## src/rtl/uart_rx_framer_pkg.sv

```systemverilog
// Shared types and constants for the UART receive framer and its staging FIFO.
package uart_rx_framer_pkg;

  typedef enum logic [1:0] {
    ST_IDLE,
    ST_LEN,
    ST_PAY,
    ST_CSUM
  } state_t;

  localparam logic [7:0] SOF_DEFAULT = 8'hA5;

  typedef struct packed {
    logic [7:0] data;
    logic       last;
  } entry_t;

endpackage

```

## src/rtl/framer_fifo.sv

```systemverilog
// Sync FIFO with a speculative write pointer: pushes stay invisible to the reader
// until commit; rollback discards everything written since the last commit.
module framer_fifo
  import uart_rx_framer_pkg::*;
#(
  parameter int DEPTH = 16
) (
  input  logic       clock,
  input  logic       rst,
  input  logic       push,
  input  logic [7:0] wr_data,
  input  logic       wr_last,
  input  logic       pop,
  input  logic       commit,
  input  logic       rollback,
  output logic       has_room,
  output logic       rd_valid,
  output logic [7:0] rd_data,
  output logic       rd_last
);

  localparam int AW = $clog2(DEPTH);

  logic [AW:0] wptr;
  logic [AW:0] cptr;
  logic [AW:0] rptr;
  entry_t      mem [DEPTH];
  entry_t      head;
  logic        full;
  logic        do_pop;
  logic        do_push;

  assign full     = (wptr[AW] != rptr[AW]) && (wptr[AW-1:0] == rptr[AW-1:0]);
  assign rd_valid = (rptr != cptr);
  assign do_pop   = pop && rd_valid;
  // A pop in this cycle frees its slot for a push in the same cycle.
  assign has_room = !full || do_pop;
  assign do_push  = push && has_room;

  always_ff @(posedge clock or posedge rst) begin
    if (rst) begin
      wptr <= '0;
      cptr <= '0;
      rptr <= '0;
    end else begin
      if (do_pop)
        rptr <= rptr + 1'b1;
      if (rollback)
        wptr <= cptr;
      else if (do_push)
        wptr <= wptr + 1'b1;
      if (commit)
        cptr <= wptr;
    end
  end

  always_ff @(posedge clock) begin
    if (do_push)
      mem[wptr[AW-1:0]] <= '{data: wr_data, last: wr_last};
  end

  // Gate with valid so the outputs read zero while nothing is committed.
  assign head    = mem[rptr[AW-1:0]];
  assign rd_data = rd_valid ? head.data : 8'h00;
  assign rd_last = rd_valid ? head.last : 1'b0;

endmodule

```

## src/rtl/uart_rx_framer.sv

```systemverilog
// Frame parser behind uart_rx: SOF, LEN, payload, CSUM. Payload is staged in a
// commit/rollback FIFO and only checksum-verified frames reach the consumer.
module uart_rx_framer
  import uart_rx_framer_pkg::*;
#(
  parameter int         DEPTH    = 16,
  parameter int         MAX_LEN  = 12,
  parameter logic [7:0] SOF_BYTE = SOF_DEFAULT,
  parameter int         TIMEOUT  = 4096
) (
  input  logic        clock,
  input  logic        i_rst,
  input  logic [7:0]  i_rx_data,
  input  logic        i_rx_valid,
  output logic [7:0]  o_data,
  output logic        o_last,
  output logic        o_valid,
  input  logic        i_ready,
  output logic        o_busy,
  output logic [15:0] o_frames,
  output logic [15:0] o_errors
);

  localparam int TW = $clog2(TIMEOUT + 1);

  state_t        state;
  state_t        state_nxt;
  logic [7:0]    sum;
  logic [7:0]    remaining;
  logic          mark_ok;
  logic [TW-1:0] tmo_cnt;
  logic          tmo_hit;
  logic          strobe;
  logic          push;
  logic          commit;
  logic          rollback;
  logic          good;
  logic          bad;
  logic          has_room;

  function automatic logic [15:0] sat_inc(input logic [15:0] v);
    return (v == 16'hFFFF) ? v : v + 16'd1;
  endfunction

  // A strobe coinciding with the timeout is swallowed by the abort.
  assign tmo_hit = (state != ST_IDLE) && (tmo_cnt == TW'(TIMEOUT - 1));
  assign strobe  = i_rx_valid && !tmo_hit;

  always_comb begin
    state_nxt = state;
    push      = 1'b0;
    commit    = 1'b0;
    rollback  = 1'b0;
    good      = 1'b0;
    bad       = 1'b0;
    if (tmo_hit) begin
      rollback  = 1'b1;
      bad       = 1'b1;
      state_nxt = ST_IDLE;
    end else if (i_rx_valid) begin
      case (state)
        ST_IDLE: begin
          if (i_rx_data == SOF_BYTE)
            state_nxt = ST_LEN;
        end
        ST_LEN: begin
          if (i_rx_data > 8'(MAX_LEN)) begin
            bad       = 1'b1;
            state_nxt = ST_IDLE;
          end else begin
            state_nxt = (i_rx_data == 8'd0) ? ST_CSUM : ST_PAY;
          end
        end
        ST_PAY: begin
          push = has_room;
          if (remaining == 8'd1)
            state_nxt = ST_CSUM;
        end
        ST_CSUM: begin
          if ((i_rx_data == sum) && mark_ok) begin
            commit = 1'b1;
            good   = 1'b1;
          end else begin
            rollback = 1'b1;
            bad      = 1'b1;
          end
          state_nxt = ST_IDLE;
        end
        default: state_nxt = ST_IDLE;
      endcase
    end
  end

  // Control state: FSM, frame bookkeeping, idle timer, statistics
  always_ff @(posedge clock or posedge i_rst) begin
    if (i_rst) begin
      state     <= ST_IDLE;
      remaining <= 8'd0;
      mark_ok   <= 1'b0;
      tmo_cnt   <= '0;
      o_frames  <= 16'd0;
      o_errors  <= 16'd0;
    end else begin
      state <= state_nxt;
      if (state_nxt == ST_IDLE || i_rx_valid)
        tmo_cnt <= '0;
      else
        tmo_cnt <= tmo_cnt + 1'b1;
      if (strobe && state == ST_LEN) begin
        remaining <= i_rx_data;
        mark_ok   <= 1'b1;
      end else if (strobe && state == ST_PAY) begin
        remaining <= remaining - 8'd1;
        if (!has_room)
          mark_ok <= 1'b0;
      end
      if (good)
        o_frames <= sat_inc(o_frames);
      if (bad)
        o_errors <= sat_inc(o_errors);
    end
  end

  // Datapath: running checksum, seeded by LEN
  always_ff @(posedge clock) begin
    if (strobe && state == ST_LEN)
      sum <= i_rx_data;
    else if (strobe && state == ST_PAY)
      sum <= sum + i_rx_data;
  end

  assign o_busy = (state != ST_IDLE);

  framer_fifo #(
    .DEPTH(DEPTH)
  ) u_fifo (
    .clock    (clock),
    .rst      (i_rst),
    .push     (push),
    .wr_data  (i_rx_data),
    .wr_last  (remaining == 8'd1),
    .pop      (i_ready),
    .commit   (commit),
    .rollback (rollback),
    .has_room (has_room),
    .rd_valid (o_valid),
    .rd_data  (o_data),
    .rd_last  (o_last)
  );

endmodule

```

## config.mk

```make
export PLATFORM = asap7
export DESIGN_NAME = uart_rx_framer
export DESIGN_NICKNAME = d
export VERILOG_FILES = /design/src/rtl/uart_rx_framer_pkg.sv /design/src/rtl/framer_fifo.sv /design/src/rtl/uart_rx_framer.sv
export SDC_FILE = /design/constraint.sdc
export NUM_CORES = 1
export LEC_CHECK = 0
export BUFFER_PORTS_ARGS = -buffer_cell BUFx2_ASAP7_75t_R
export CAP_MARGIN = 0
export CORE_UTILIZATION = 55
export CORNER = BC
export DETAILED_ROUTE_END_ITERATION = 6
export PLACE_DENSITY = 0.74
export SKIP_CTS_REPAIR_TIMING = 1
export SYNTH_ARGS = -nofsm -noshare
export SYNTH_HDL_FRONTEND = slang
export SYNTH_SLANG_ARGS = --single-unit
```

## constraint.sdc

```tcl
# times in ps, capacitances in fF
create_clock -name clock -period 330 [get_ports clock]
set_input_delay 33 -clock clock [delete_from_list [all_inputs] [get_ports clock]]
set_output_delay 33 -clock clock [all_outputs]
set_load 5 [all_outputs]
```

### Yosys cells after proc, flatten, opt, wreduce, memory -nomap -nowiden

Memory sizes are Yosys's and may differ from the RTL's.
Cells that the tools add are included.

* output and inout port bits: 43
* logic and storage cells: 91
* register bits: 79
* bits of input ports: 12
* memory bits (writable): 144
* memories: 1

* reduce and logical (&&, ||, !) cells: 21
* order comparisons: 1
* equal/unequal tests: 13
* $add $sub $neg: 7
* muxes and demuxes: 36
* bitwise operators: 2

Memories
* u_fifo.mem: depth 16, width 9, rd ports 1, clocked after memory_dff 0, wr ports 1, RTL line framer_fifo.sv:27 `entry_t mem [DEPTH];`

Operators with widths (count)
* $mux W8: 5
* $add A16 B1 Y16 const B: 2
* $eq A16 B16 Y1 const B: 2
* $mux W1: 21
* $add A13 B1 Y13 const B: 1
* $eq A13 B12 Y1 const B: 1
* $mux W13: 1
* $add A5 B1 Y5 const B: 2
* $mux W2: 5
* $mux W5: 2
* $add A8 B8 Y8: 1
* $eq A8 B1 Y1 const B: 1
* $eq A8 B8 Y1: 1
* $eq A8 B8 Y1 const B: 1
* $gt A8 B4 Y1 const B: 1
* $logic_and A1 B1 Y1: 8
* $logic_not A8 Y1: 1
* $pmux W2 S4: 1
* $sub A8 B1 Y8 const B: 1
* $reduce_and A2 Y1: 3
* $reduce_bool A2 Y1: 3
* $ne A5 B5 Y1: 1
* $eq A2 B2 Y1 const B: 2
* $eq A4 B4 Y1: 1
* 8 further kinds: 12

### Longest topological paths before layout

Gate-level depths: netlist (run 1).

* word-level depth: 10
* mapped depth: 12
* depth with buffers taken out: 11

### Cells and area by module

From an unflattened synthesis (run 1), not the netlist that was laid out.

* cells, all modules: 1330
* area, all modules: 170.732 µm²

By module, submodules not included
* framer_fifo: area an instance 115.590 µm², times used 1, seq. area each 47.677 µm², cells each 944
* uart_rx_framer: area an instance 55.142 µm², times used 1, seq. area each 23.561 µm², cells each 386

### Least setup slack after synthesis (run 1)

Ideal clock, no wire load.

* path type: input to register
* start: input port i_rx_data[0]
* end: register sum[5]
* slack: 47.2 ps
* setup time: 10.0 ps
* cell stages on the path: 12
* arrival time: 272.7 ps
* cell sequence: BUFx2 INVx1 NOR2x1 FAx1 INVx1 FAx1 INVx1 MAJx2 MAJx2 XNOR2x2 AO21x1 AO222x2

* word-level cells in the longest chain between the ends: 3

Ends and longest elaborated chain
* start: declaration: RTL line uart_rx_framer.sv:13 `input logic [7:0] i_rx_data,`
* $add A8 B8 Y8: RTL line uart_rx_framer.sv:129 `sum <= sum + i_rx_data;`
* $mux W8: RTL line uart_rx_framer.sv:128 `else if (strobe && state == ST_PAY)`
* $mux W8: RTL line uart_rx_framer.sv:126 `if (strobe && state == ST_LEN)`
* end signal: assignment: RTL line uart_rx_framer.sv:127 `sum <= i_rx_data;`
* end signal: assignment: RTL line uart_rx_framer.sv:129
* end: declaration: RTL line uart_rx_framer.sv:28 `logic [7:0] sum;`

No other way between the ends. The select of a mux whose other input is x is not followed.
A chain may end at the register's enable or synchronous reset.

### Worst setup path after layout (run 1)

* start: register u_fifo.rptr[1]
* end: output port o_data[3]

* word-level cells in the longest chain between the ends: 2
* elaborated cells on any way between the ends: 3
* classes of those cells: 1 x eq/ne; 1 x mux; 1 x memory

Ends and longest elaborated chain
* start: declaration: RTL line framer_fifo.sv:26 `logic [AW:0] rptr;`
* start signal: assignment: RTL line framer_fifo.sv:47 `rptr <= rptr + 1'b1;`
* $mem_v2 Z16 W9 / $ne A5 B5 Y1 (equally long branches)
* $mux W8 (*): RTL line framer_fifo.sv:64 `assign rd_data = rd_valid ? head.data : 8'h00;`
* end: declaration: RTL line uart_rx_framer.sv:15 `output logic [7:0] o_data,`

Every way passes the cells marked *; elsewhere a longest branch is shown, timed or not.

==> results of run 1 <==
## critical path: stages (launching register included)
cell         delay [ps]
DFFASRHQNx1          46
BUFx6f               21
BUFx6f               20
OA211x2              35
OR3x1                24
AND3x1               15
OA21x2               17
BUFx2                19
## through the flow
stage,TNS (ps),std cells
6_report,0,1546
5_1_grt,0,1546
3_3_place_gp,0,1491
3_5_place_dp,0,1491
4_1_cts,-119.2,1540
2_1_floorplan,0,1369
## state kept, by name, summed over array words and instances, names as in the netlist
signal / count
mark_ok: 1
u_fifo.mem: 144
u_fifo.wptr: 5
u_fifo.rptr: 5
sum: 8
state: 2
o_errors: 16
tmo_cnt: 13
remaining: 8
o_frames: 16
u_fifo.cptr: 5
## cell usage in the layout (no fill, tap or decap), types with 17 or more instances in the layout
cell | synthesis | layout
AND2x2 | 26 | 26
AND3x1 | 41 | 41
AO21x1 | 96 | 96
AO21x2 | 17 | 17
BUFx2 | 62 | 60
BUFx3 | 10 | 30
BUFx8 | 0 | 24
DFFASRHQNx1 | 71 | 71
DFFHQNx1 | 152 | 152
INVx1 | 142 | 141
NAND2x1 | 153 | 153
NOR2x1 | 103 | 103
OA211x2 | 76 | 76
OA21x2 | 64 | 64
OAI21x1 | 22 | 22
OR3x1 | 70 | 70
OR4x1 | 18 | 18
OR5x1 | 19 | 19
TIEHIx1 | 1 | 71
XNOR2x2 | 41 | 41
## worst max path at each step
stage	startpoint	end	slack, ps	cells past startpoint
floorplan	i_rx_data[0]	sum[5]$_DFFE_PP_	47	12
global placement	i_rx_data[0]	sum[5]$_DFFE_PP_	48	12
detailed placement	i_rx_data[0]	sum[5]$_DFFE_PP_	46	12
CTS	u_fifo.rptr[1]$_DFFE_PP0P_	o_data[1]	-16	8
global route	u_fifo.rptr[1]$_DFFE_PP0P_	o_data[1]	0.4	8
finish	u_fifo.rptr[1]$_DFFE_PP0P_	o_data[3]	6	7
## cell families after synthesis
family / synth area share (%)
XOR/XNOR: 5.034
buffers and inverters: 9.102
AND/OR/NAND/NOR: 24.91
AO/OA/AOI/OAI: 18.82
flip-flops: 41.41
adder cells (fa/ha/maj): 0.6950
other: 0.02543
## area by class of cell
class                           count  area [sq um]  share of cell area, %
Multi-Input combinational cell    835         85.09                  45.91
Sequential cell                   223         71.24                  38.44
Timing Repair Buffer               96         7.961                  4.296
Clock buffer                       44         7.552                  4.075
Inverter                          142         6.240                  3.367
Tap cell                          130         3.791                  2.045
Tie cell                           71         3.106                  1.676
Clock inverter                      5        0.3499                 0.1888
## power breakdown
part           switching (mW)  internal [mW]  total, mW
registers               0.323           1.66       1.98
clock network           0.386          0.606      0.992
logic                    1.06           1.27       2.33
total                    1.77           3.53       5.30
## layer usage
metal / vias up / routed length (um) / share of wire (%)
M1: 4468 / - / -
M2: 6397 / 1291 / 39
M3: 605 / 1632 / 49
M4: 58 / 332 / 10
M5: 0 / 66 / 2.0
M6: 0 / 0 / 0
M7: - / 0 / 0
==> reports/results.tsv, run 1 <==
metric	value	unit
status	completed	
synth-to-layout area growth	7.730	%
routing usage on M3	21.17	%
First DRT Iteration DRCs	341	
post-synth top area share	25.76	%
Max clock buf depth	3	
min Tclk post-route	324.4	ps
async set-or-reset flop fraction in the synthesized netlist	31.84	%
vias in the first global route	10240	
final hold slack	4.262	ps
die area	387.5	sq um
R2R Path Start	tmo_cnt[0]$_DFF_PP0_	
Antenna Nets Post-Route	0	
Clk Latency, worst-skew pair	73	ps
worst-margin pin slew	240.8	ps
Util after Layout	59.80	%
Slew Limit Fails	0	
Leak	109.4	nW
slew margin rel.	24.76	%
Post-Place Setup Slack	45.74	ps
Rows	65	
FF-to-FF End	o_frames[7]$_DFFE_PP0P_	
die width	19.69	um
Design Power	5.302	mW
M2 GRT Util	24.94	%
filler cell count	1588	
Worst-path clk slew	13	ps
clock sinks	223	
Yosys top cell by area	DFFHQNx1	
grt ovf	0	
H-tree depth	1	
most instantiated cells after synthesis	153 x NAND2x1, 152 x DFFHQNx1, 142 x INVx1	
synth top area cells	DFFHQNx1 26%, DFFASRHQNx1 16%, NAND2x1 7.8%	
PnR worst setup slack	5.619	ps
total CTS buffers	27	
port bufs	54	
Max Cap Viol	0	
Wirelength per Cell	2.149	um
layout cell share with drive strength beyond 1	28.95	%
largest net degree at the start of global routing	72	
clk root buf	BUFx4	
min-delay src	i_rx_valid	
Setup crit end kind	output port	
worst hold endpoint	state[0]$_DFF_PP0_	
register area share after synthesis	41.41	%
dpl hpwl	2247	um
crit path kind	reg -> out	
WL final	3322	um
Post-synth top flop	DFFHQNx1	
Hold Crit Depth	5	
diode count	0	
Syn Std Cell Area	172.0	sq um
All-Layer GR Usage	10.27	%
GRT busiest layer	M2	
Tcrit/Tclk final	98.30	%
Synth cell types	40	
Worst R2R Setup Slack	41	ps
num ports	55	
crit-path max FO	30	
Core Box Area	309.9	sq um
first-pass GRT wire length	5216	um
# DRC	0	
signal arrival time at the worst endpoint	291	ps
PwrDens	28610	nW/um^2
drt pass-1 iters	4	
Final setup viols	0	
Synth Register Bits	223	
Initial Util	55.51	%
Highest Clock Rate	3083	MHz
Cell Area, Placed	176.7	sq um
gpl congestion	0.5707	
VDD IR max	0.009321	V
CTS tree	built	
vias per cell	7.457	
most frequent cell after synthesis	NAND2x1	
Setup Skew	4.996	ps
M4 global-route usage	2.133	%
RSZ-0062 raised after global routing	false	
Nets	1410	
type of origin of the critical path	flip-flop	
Mapped Cells	1299	
worst r2r path cells	7	
Final Cell Area	185.3	sq um
Ys Warns	1	
vias	11530	
worst min-delay path category	in -> reg	
Critical Path RT	297	ps
final hold viol count	0	
Mapped Avg Cell Area	0.1324	sq um
die height	19.69	um
(Power assumes the default switching activity.)
==> inputs of run 2 (changes only) <==
--- a/config.mk
+++ b/config.mk
@@ -7,10 +7,9 @@
 export LEC_CHECK = 0
 export BUFFER_PORTS_ARGS = -buffer_cell BUFx2_ASAP7_75t_R
 export CAP_MARGIN = 0
-export CORE_UTILIZATION = 55
+export CORE_UTILIZATION = 40
 export CORNER = BC
 export DETAILED_ROUTE_END_ITERATION = 6
-export PLACE_DENSITY = 0.74
 export SKIP_CTS_REPAIR_TIMING = 1
 export SYNTH_ARGS = -nofsm -noshare
 export SYNTH_HDL_FRONTEND = slang
==> constraint.sdc (replaced) <==
# times in ps, capacitances in fF
create_clock -name clock -period 300 [get_ports clock]
set_input_delay 30 -clock clock [delete_from_list [all_inputs] [get_ports clock]]
set_output_delay 30 -clock clock [all_outputs]
set_load 5 [all_outputs]
==> reports/results.tsv, run 2 (synthesis results as in run 1) <==
metric	value	unit	change
status	finished, violations left		
violated checks	negative setup slack		
Nets	1452		+3.0%
num ports	55		unchanged
type of origin of the critical path	flip-flop		
H-tree depth	1		unchanged
Setup Skew	5.923	ps	+0.9270 ps
Final setup viols	9		+9
RSZ-0062 raised after global routing	true		
Max Cap Viol	0		unchanged
Largest register FFs	144		unchanged
Util after Layout	44.78	%	-15 points
M2 Wirelength	1539	um	+19%
PwrDens	31280	nW/um^2	+9.3%
worst-margin pin slew	129.3	ps	-111.4 ps
VDD IR max	0.009380	V	+0.62%
Worst-path clk slew	13	ps	about the same
dpl hpwl	2309	um	+2.8%
grt ovf	0		unchanged
layout cell share with drive strength beyond 1	31.12	%	+2.2 points
worst min-delay path category	in -> reg		
Core Box Area	424.4	sq um	+37%
first-pass GRT wire length	5393	um	+3.4%
synth-to-layout area growth	10.47	%	
largest net degree at the start of global routing	40		-44%
Tcrit/Tclk final	105.5	%	
First DRT Iteration DRCs	271		-21%
crit-path max FO	31		+3.3%
Design Power	5.945	mW	+12%
Worst R2R Setup Slack	23	ps	-18 ps
# DRC	0		unchanged
min Tclk post-route	316.4	ps	
commonest non-fill, non-tap cell in the layout	NAND2x1		
port bufs	54		unchanged
clock sinks	223		unchanged
die width	22.74	um	+16%
CP max-delay cell	DFFASRHQNx1		
Antenna Nets Post-Route	0		unchanged
Wirelength per Cell	2.218	um	+3.2%
vias per cell	7.313		-1.9%
clk root buf	BUFx4		
Rows	76		+17%
most frequent cells in the layout	153 x NAND2x1, 152 x DFFHQNx1, 140 x INVx1		
gpl congestion	0.5560		-2.6%
Clk Latency, worst-skew pair	75	ps	+2 ps
die area	517.0	sq um	+33%
final hold viol count	0		unchanged
signal arrival time at the worst endpoint	286	ps	-5 ps
M3 WL	1702	um	+4.3%
diode count	0		unchanged
Highest Clock Rate	3160	MHz	
vias	11780		+2.2%
Critical Path RT	270	ps	-27 ps
Setup crit end kind	output port		
WL final	3573	um	+7.6%
die height	22.74	um	+16%
Max clock buf depth	3		unchanged
drt pass-1 iters	4		unchanged
slew margin rel.	59.58	%	+35 points
M4 WL	265	um	-20%
total CTS buffers	27		unchanged
CP Cell Sequence	BUFx10, BUFx12f, NAND2x1, OA211x2, OR3x1, AND3x1, OA21x2, BUFx6f		
Crit path largest cell delay	48	ps	+2 ps
All-Layer GR Usage	8.091	%	-2.2 points
crit path kind	reg -> out		
vias in the first global route	10170		-0.63%
Initial Util	40.54	%	-15 points
Slew Limit Fails	0		unchanged
PnR worst setup slack	-16.43	ps	-22.05 ps
Leak	113.0	nW	+3.2%
CTS tree	built		
==> run 2: per-layer routing <==
| metal | GRT usage, % | part of all wire [%] | vias up |
|---|---|---|---|
| M3 | 15.82 | 48 | 483 |
| M4 | 1.704 | 7.4 | 59 |
| M2 | 20.50 | 43 | 6686 |
| M1 | - | - | 4553 |
| M5 | 1.517 | 1.8 | 0 |
| M7 | 0 | 0 | - |
| M6 | 0 | 0 | 0 |
==> run 2: final cells by class <==
cell class                      count  area, sq um
Tap cell                          152        4.432
Fill cell                        2133        234.4
Inverter                          142        6.240
Multi-Input combinational cell    835        85.09
Timing Repair Buffer              138        12.61
Clock inverter                      2       0.1750
Sequential cell                   223        71.24
Tie cell                           71        3.106
Clock buffer                       48        7.144
==> run 2: final timing paths <==
| check | start | endpoint | depth (start not counted) |
|---|---|---|---|
| min in group asynchronous | i_rst | o_errors[2]$_DFFE_PP0P_ | 4 |
| hold / removal | i_rx_data[5] | u_fifo.mem[7][6]$_DFFE_PP_ | 3 |
| setup / recovery | u_fifo.rptr[1]$_DFFE_PP0P_ | o_data[6] | 8 |
| setup reg to reg | o_errors[1]$_DFFE_PP0P_ | o_errors[12]$_DFFE_PP0P_ | 6 |
| hold reg to reg | u_fifo.mem[9][0]$_DFFE_PP_ | u_fifo.mem[9][0]$_DFFE_PP_ | 1 |
| max in group asynchronous | i_rst | u_fifo.wptr[2]$_DFFE_PP0P_ | 5 |
==> run 2: worst max-delay path: cells and delay by family, from the launching register on <==
kind	cells	cell delay (ps)
DFF	1	48
AOI/OAI and AO/OA	2	46
buffers and inverters	3	58
and+or+nand+nor	3	43
==> run 2: where the power goes <==
group | total [mW] | internal (mW) | switching [mW]
clock | 1.01 | 0.593 | 0.421
combinational | 2.78 | 1.54 | 1.24
sequential | 2.15 | 1.82 | 0.327
total | 5.95 | 3.96 | 1.98
==> run 2: metrics by stage <==
step / TNS (ps) / setup WS (ps) / hold WS [ps] / cell area, sq um / cells
3_3_place_gp: 0 / 28.33 / 34.81 / 178.9 / 1528
3_5_place_dp: 0 / 26.83 / 35.46 / 178.9 / 1528
5_1_grt: -227.1 / -27.88 / 1.551 / 190.0 / 1611
2_1_floorplan: 0 / 20.24 / 34.04 / 175.1 / 1369
4_1_cts: -354.2 / -40.76 / -21.91 / 186.2 / 1578
6_report: -141.6 / -16.43 / 4.706 / 190.0 / 1611
==> inputs of run 3 (changes only) <==
--- a/config.mk
+++ b/config.mk
@@ -9,6 +9,7 @@
 export CAP_MARGIN = 0
 export CORE_UTILIZATION = 40
 export CORNER = BC
+export CTS_BUF_LIST = BUFx8_ASAP7_75t_R
 export DETAILED_ROUTE_END_ITERATION = 6
 export SKIP_CTS_REPAIR_TIMING = 1
 export SYNTH_ARGS = -nofsm -noshare
==> constraint.sdc (replaced) <==
# times in ps, capacitances in fF
create_clock -name clock -period 300 [get_ports clock]
set_input_delay 90 -clock clock [delete_from_list [all_inputs] [get_ports clock]]
set_output_delay 90 -clock clock [all_outputs]
set_load 5 [all_outputs]
==> reports/results.tsv, run 3 (synthesis results as in run 1) <==
metric	value	unit	change
slew margin rel.	71.30	%	+12 points
worst min-delay path category	reg -> reg		
FF-to-FF End	u_fifo.mem[0][6]$_DFFE_PP_		
Final setup viols	10		+1
PnR worst setup slack	-58.19	ps	-41.76 ps
Wirelength per Cell	2.197	um	-0.92%
violated checks	negative setup slack		
gpl congestion	0.5620		+1.1%
M2 GRT Util	20.23	%	-0.26 points
grt ovf	0		unchanged
num ports	55		unchanged
die height	22.74	um	unchanged
signal arrival time at the worst endpoint	268	ps	-18 ps
Design Power	5.915	mW	-0.51%
diode count	0		unchanged
drt pass-1 iters	4		unchanged
CP Capture Point	o_data[0]		
vias in the first global route	10220		+0.45%
routing usage on M3	15.73	%	-0.081 points
Antenna Nets Post-Route	0		unchanged
H-tree depth	1		unchanged
port bufs	54		unchanged
WL final	3518	um	-1.5%
Worst-path clk slew	11	ps	about the same
filler cell count	2114		-0.89%
Clk Latency, worst-skew pair	65	ps	-11 ps
Max clock buf depth	3		unchanged
PwrDens	30990	nW/um^2	-0.92%
# DRC	0		unchanged
vias	11650		-1.2%
status	finished, violations left		
RSZ-0062 raised after global routing	true		
die width	22.74	um	unchanged
worst-margin pin slew	91.83	ps	-37.52 ps
combinational share of power	48.0	%	+1.2 points
die area	517.0	sq um	unchanged
most frequent cells in the layout	152 x NAND2x1, 152 x DFFHQNx1, 151 x INVx1		
Leak	115.5	nW	+2.3%
synth-to-layout area growth	10.93	%	
Max Cap Viol	0		unchanged
clk root buf	BUFx8		
M4 global-route usage	2.082	%	+0.38 points
Highest Clock Rate	2792	MHz	-12%
Hold Crit Depth	1		-2
layout cell share with drive strength beyond 1	30.09	%	-1.0 points
total CTS buffers	28		+3.7%
final hold slack	35.41	ps	+30.71 ps
Setup Skew	5.104	ps	-0.8194 ps
GRT busiest layer	M2		
Largest register FFs	144		unchanged
Psw	1.992	mW	+0.35%
Slew Limit Fails	0		unchanged
Worst Setup SP	u_fifo.rptr[0]$_DFFE_PP0P_		
Initial Util	40.54	%	unchanged
First DRT Iteration DRCs	302		+11%
sequential share of power	36.4	%	+0.2 points
Nets	1446		-0.41%
clock sinks	223		unchanged
min Tclk post-route	358.2	ps	+41.76 ps
vias per cell	7.274		-0.54%
crit-path max FO	32		+3.2%
Setup crit end kind	output port		
VDD IR max	0.01394	V	+49%
dpl hpwl	2372	um	+2.7%
Tcrit/Tclk final	119.4	%	+14 points
first-pass GRT wire length	5361	um	-0.59%
Worst R2R Setup Slack	8	ps	-15 ps
R2R Path Start	u_fifo.rptr[1]$_DFFE_PP0P_		
crit path kind	reg -> out		
Core Box Area	424.4	sq um	unchanged
CTS tree	built		
largest net degree at the start of global routing	46		+15%
Critical Path RT	210	ps	-60 ps
Rows	76		unchanged
type of origin of the critical path	flip-flop		
internal power	3.923	mW	-0.93%
final hold viol count	0		unchanged
Net Sw Frac	33.67	%	+0.29 points
All-Layer GR Usage	8.069	%	-0.023 points
Clk pwr share	15.5	%	-1.6 points
worst r2r path cells	11		+5
run 3: through the flow:
| stage | TNS, ps | utilization [%] | area [sq um] | std cells | worst slack [ps] |
|---|---|---|---|---|---|
| CTS | -567.7 | 44.38 | 188.3 | 1594 | -59.66 |
| finish | -536.6 | 44.97 | 190.8 | 1601 | -58.19 |
| floorplan | -9.419 | - | 175.4 | 1369 | -9.419 |
| global placement | -32.43 | 42.85 | 181.9 | 1547 | -7.777 |
| global route | -594.0 | 44.97 | 190.8 | 1601 | -63.69 |
| detailed placement | -55.70 | 42.85 | 181.9 | 1547 | -9.503 |
run 3: layout make-up:
class                      instances  area [sq um]  area share (%)
clock inverter                    14        0.6998          0.3667
sequential                       223         71.24           37.33
multi-input combinational        835         85.22           44.66
tap                              152         4.432           2.323
inverter                         142         6.299           3.300
clock buffer                      33         5.774           3.025
timing repair buffer             131         14.07           7.373
tie                               71         3.106           1.627
run 3: worst min path at each step:
| stage | startpoint | end | slack [ps] |
|---|---|---|---|
| CTS | u_fifo.mem[10][0]$_DFFE_PP_ | u_fifo.mem[10][0]$_DFFE_PP_ | 36 |
| detailed placement | u_fifo.mem[10][0]$_DFFE_PP_ | u_fifo.mem[10][0]$_DFFE_PP_ | 35 |
| floorplan | u_fifo.mem[10][0]$_DFFE_PP_ | u_fifo.mem[10][0]$_DFFE_PP_ | 34 |
| finish | u_fifo.mem[10][0]$_DFFE_PP_ | u_fifo.mem[10][0]$_DFFE_PP_ | 35 |
| global route | u_fifo.mem[13][0]$_DFFE_PP_ | u_fifo.mem[13][0]$_DFFE_PP_ | 37 |
| global placement | u_fifo.mem[10][0]$_DFFE_PP_ | u_fifo.mem[10][0]$_DFFE_PP_ | 35 |
run 3: critical path, cell delays in order, from the launching register on:
cell and delay (ps):
DFFASRHQNx1 49, BUFx6f 23, OA211x2 43, OR3x1 23, AND3x1 17, OA21x2 19
BUFx6f 14
run 3: per-layer routing:
metal / wire length [um] / part of all wire, %
M7: 0 / 0
M4: 277 / 7.9
M6: 0 / 0
M5: 77 / 2.2
M2: 1501 / 43
M3: 1661 / 47
run 3: power by group through the flow:
stage | clock, mW | combinational [mW] | sequential, mW
final | 0.919 | 2.84 | 2.15
after global placement | 0 | 2.65 | 2.18
after detailed placement | 0 | 2.66 | 2.19
after global routing | 0.972 | 2.96 | 2.18
after CTS | 0.933 | 2.67 | 2.16
after floorplan | 0 | 2.34 | 2.16
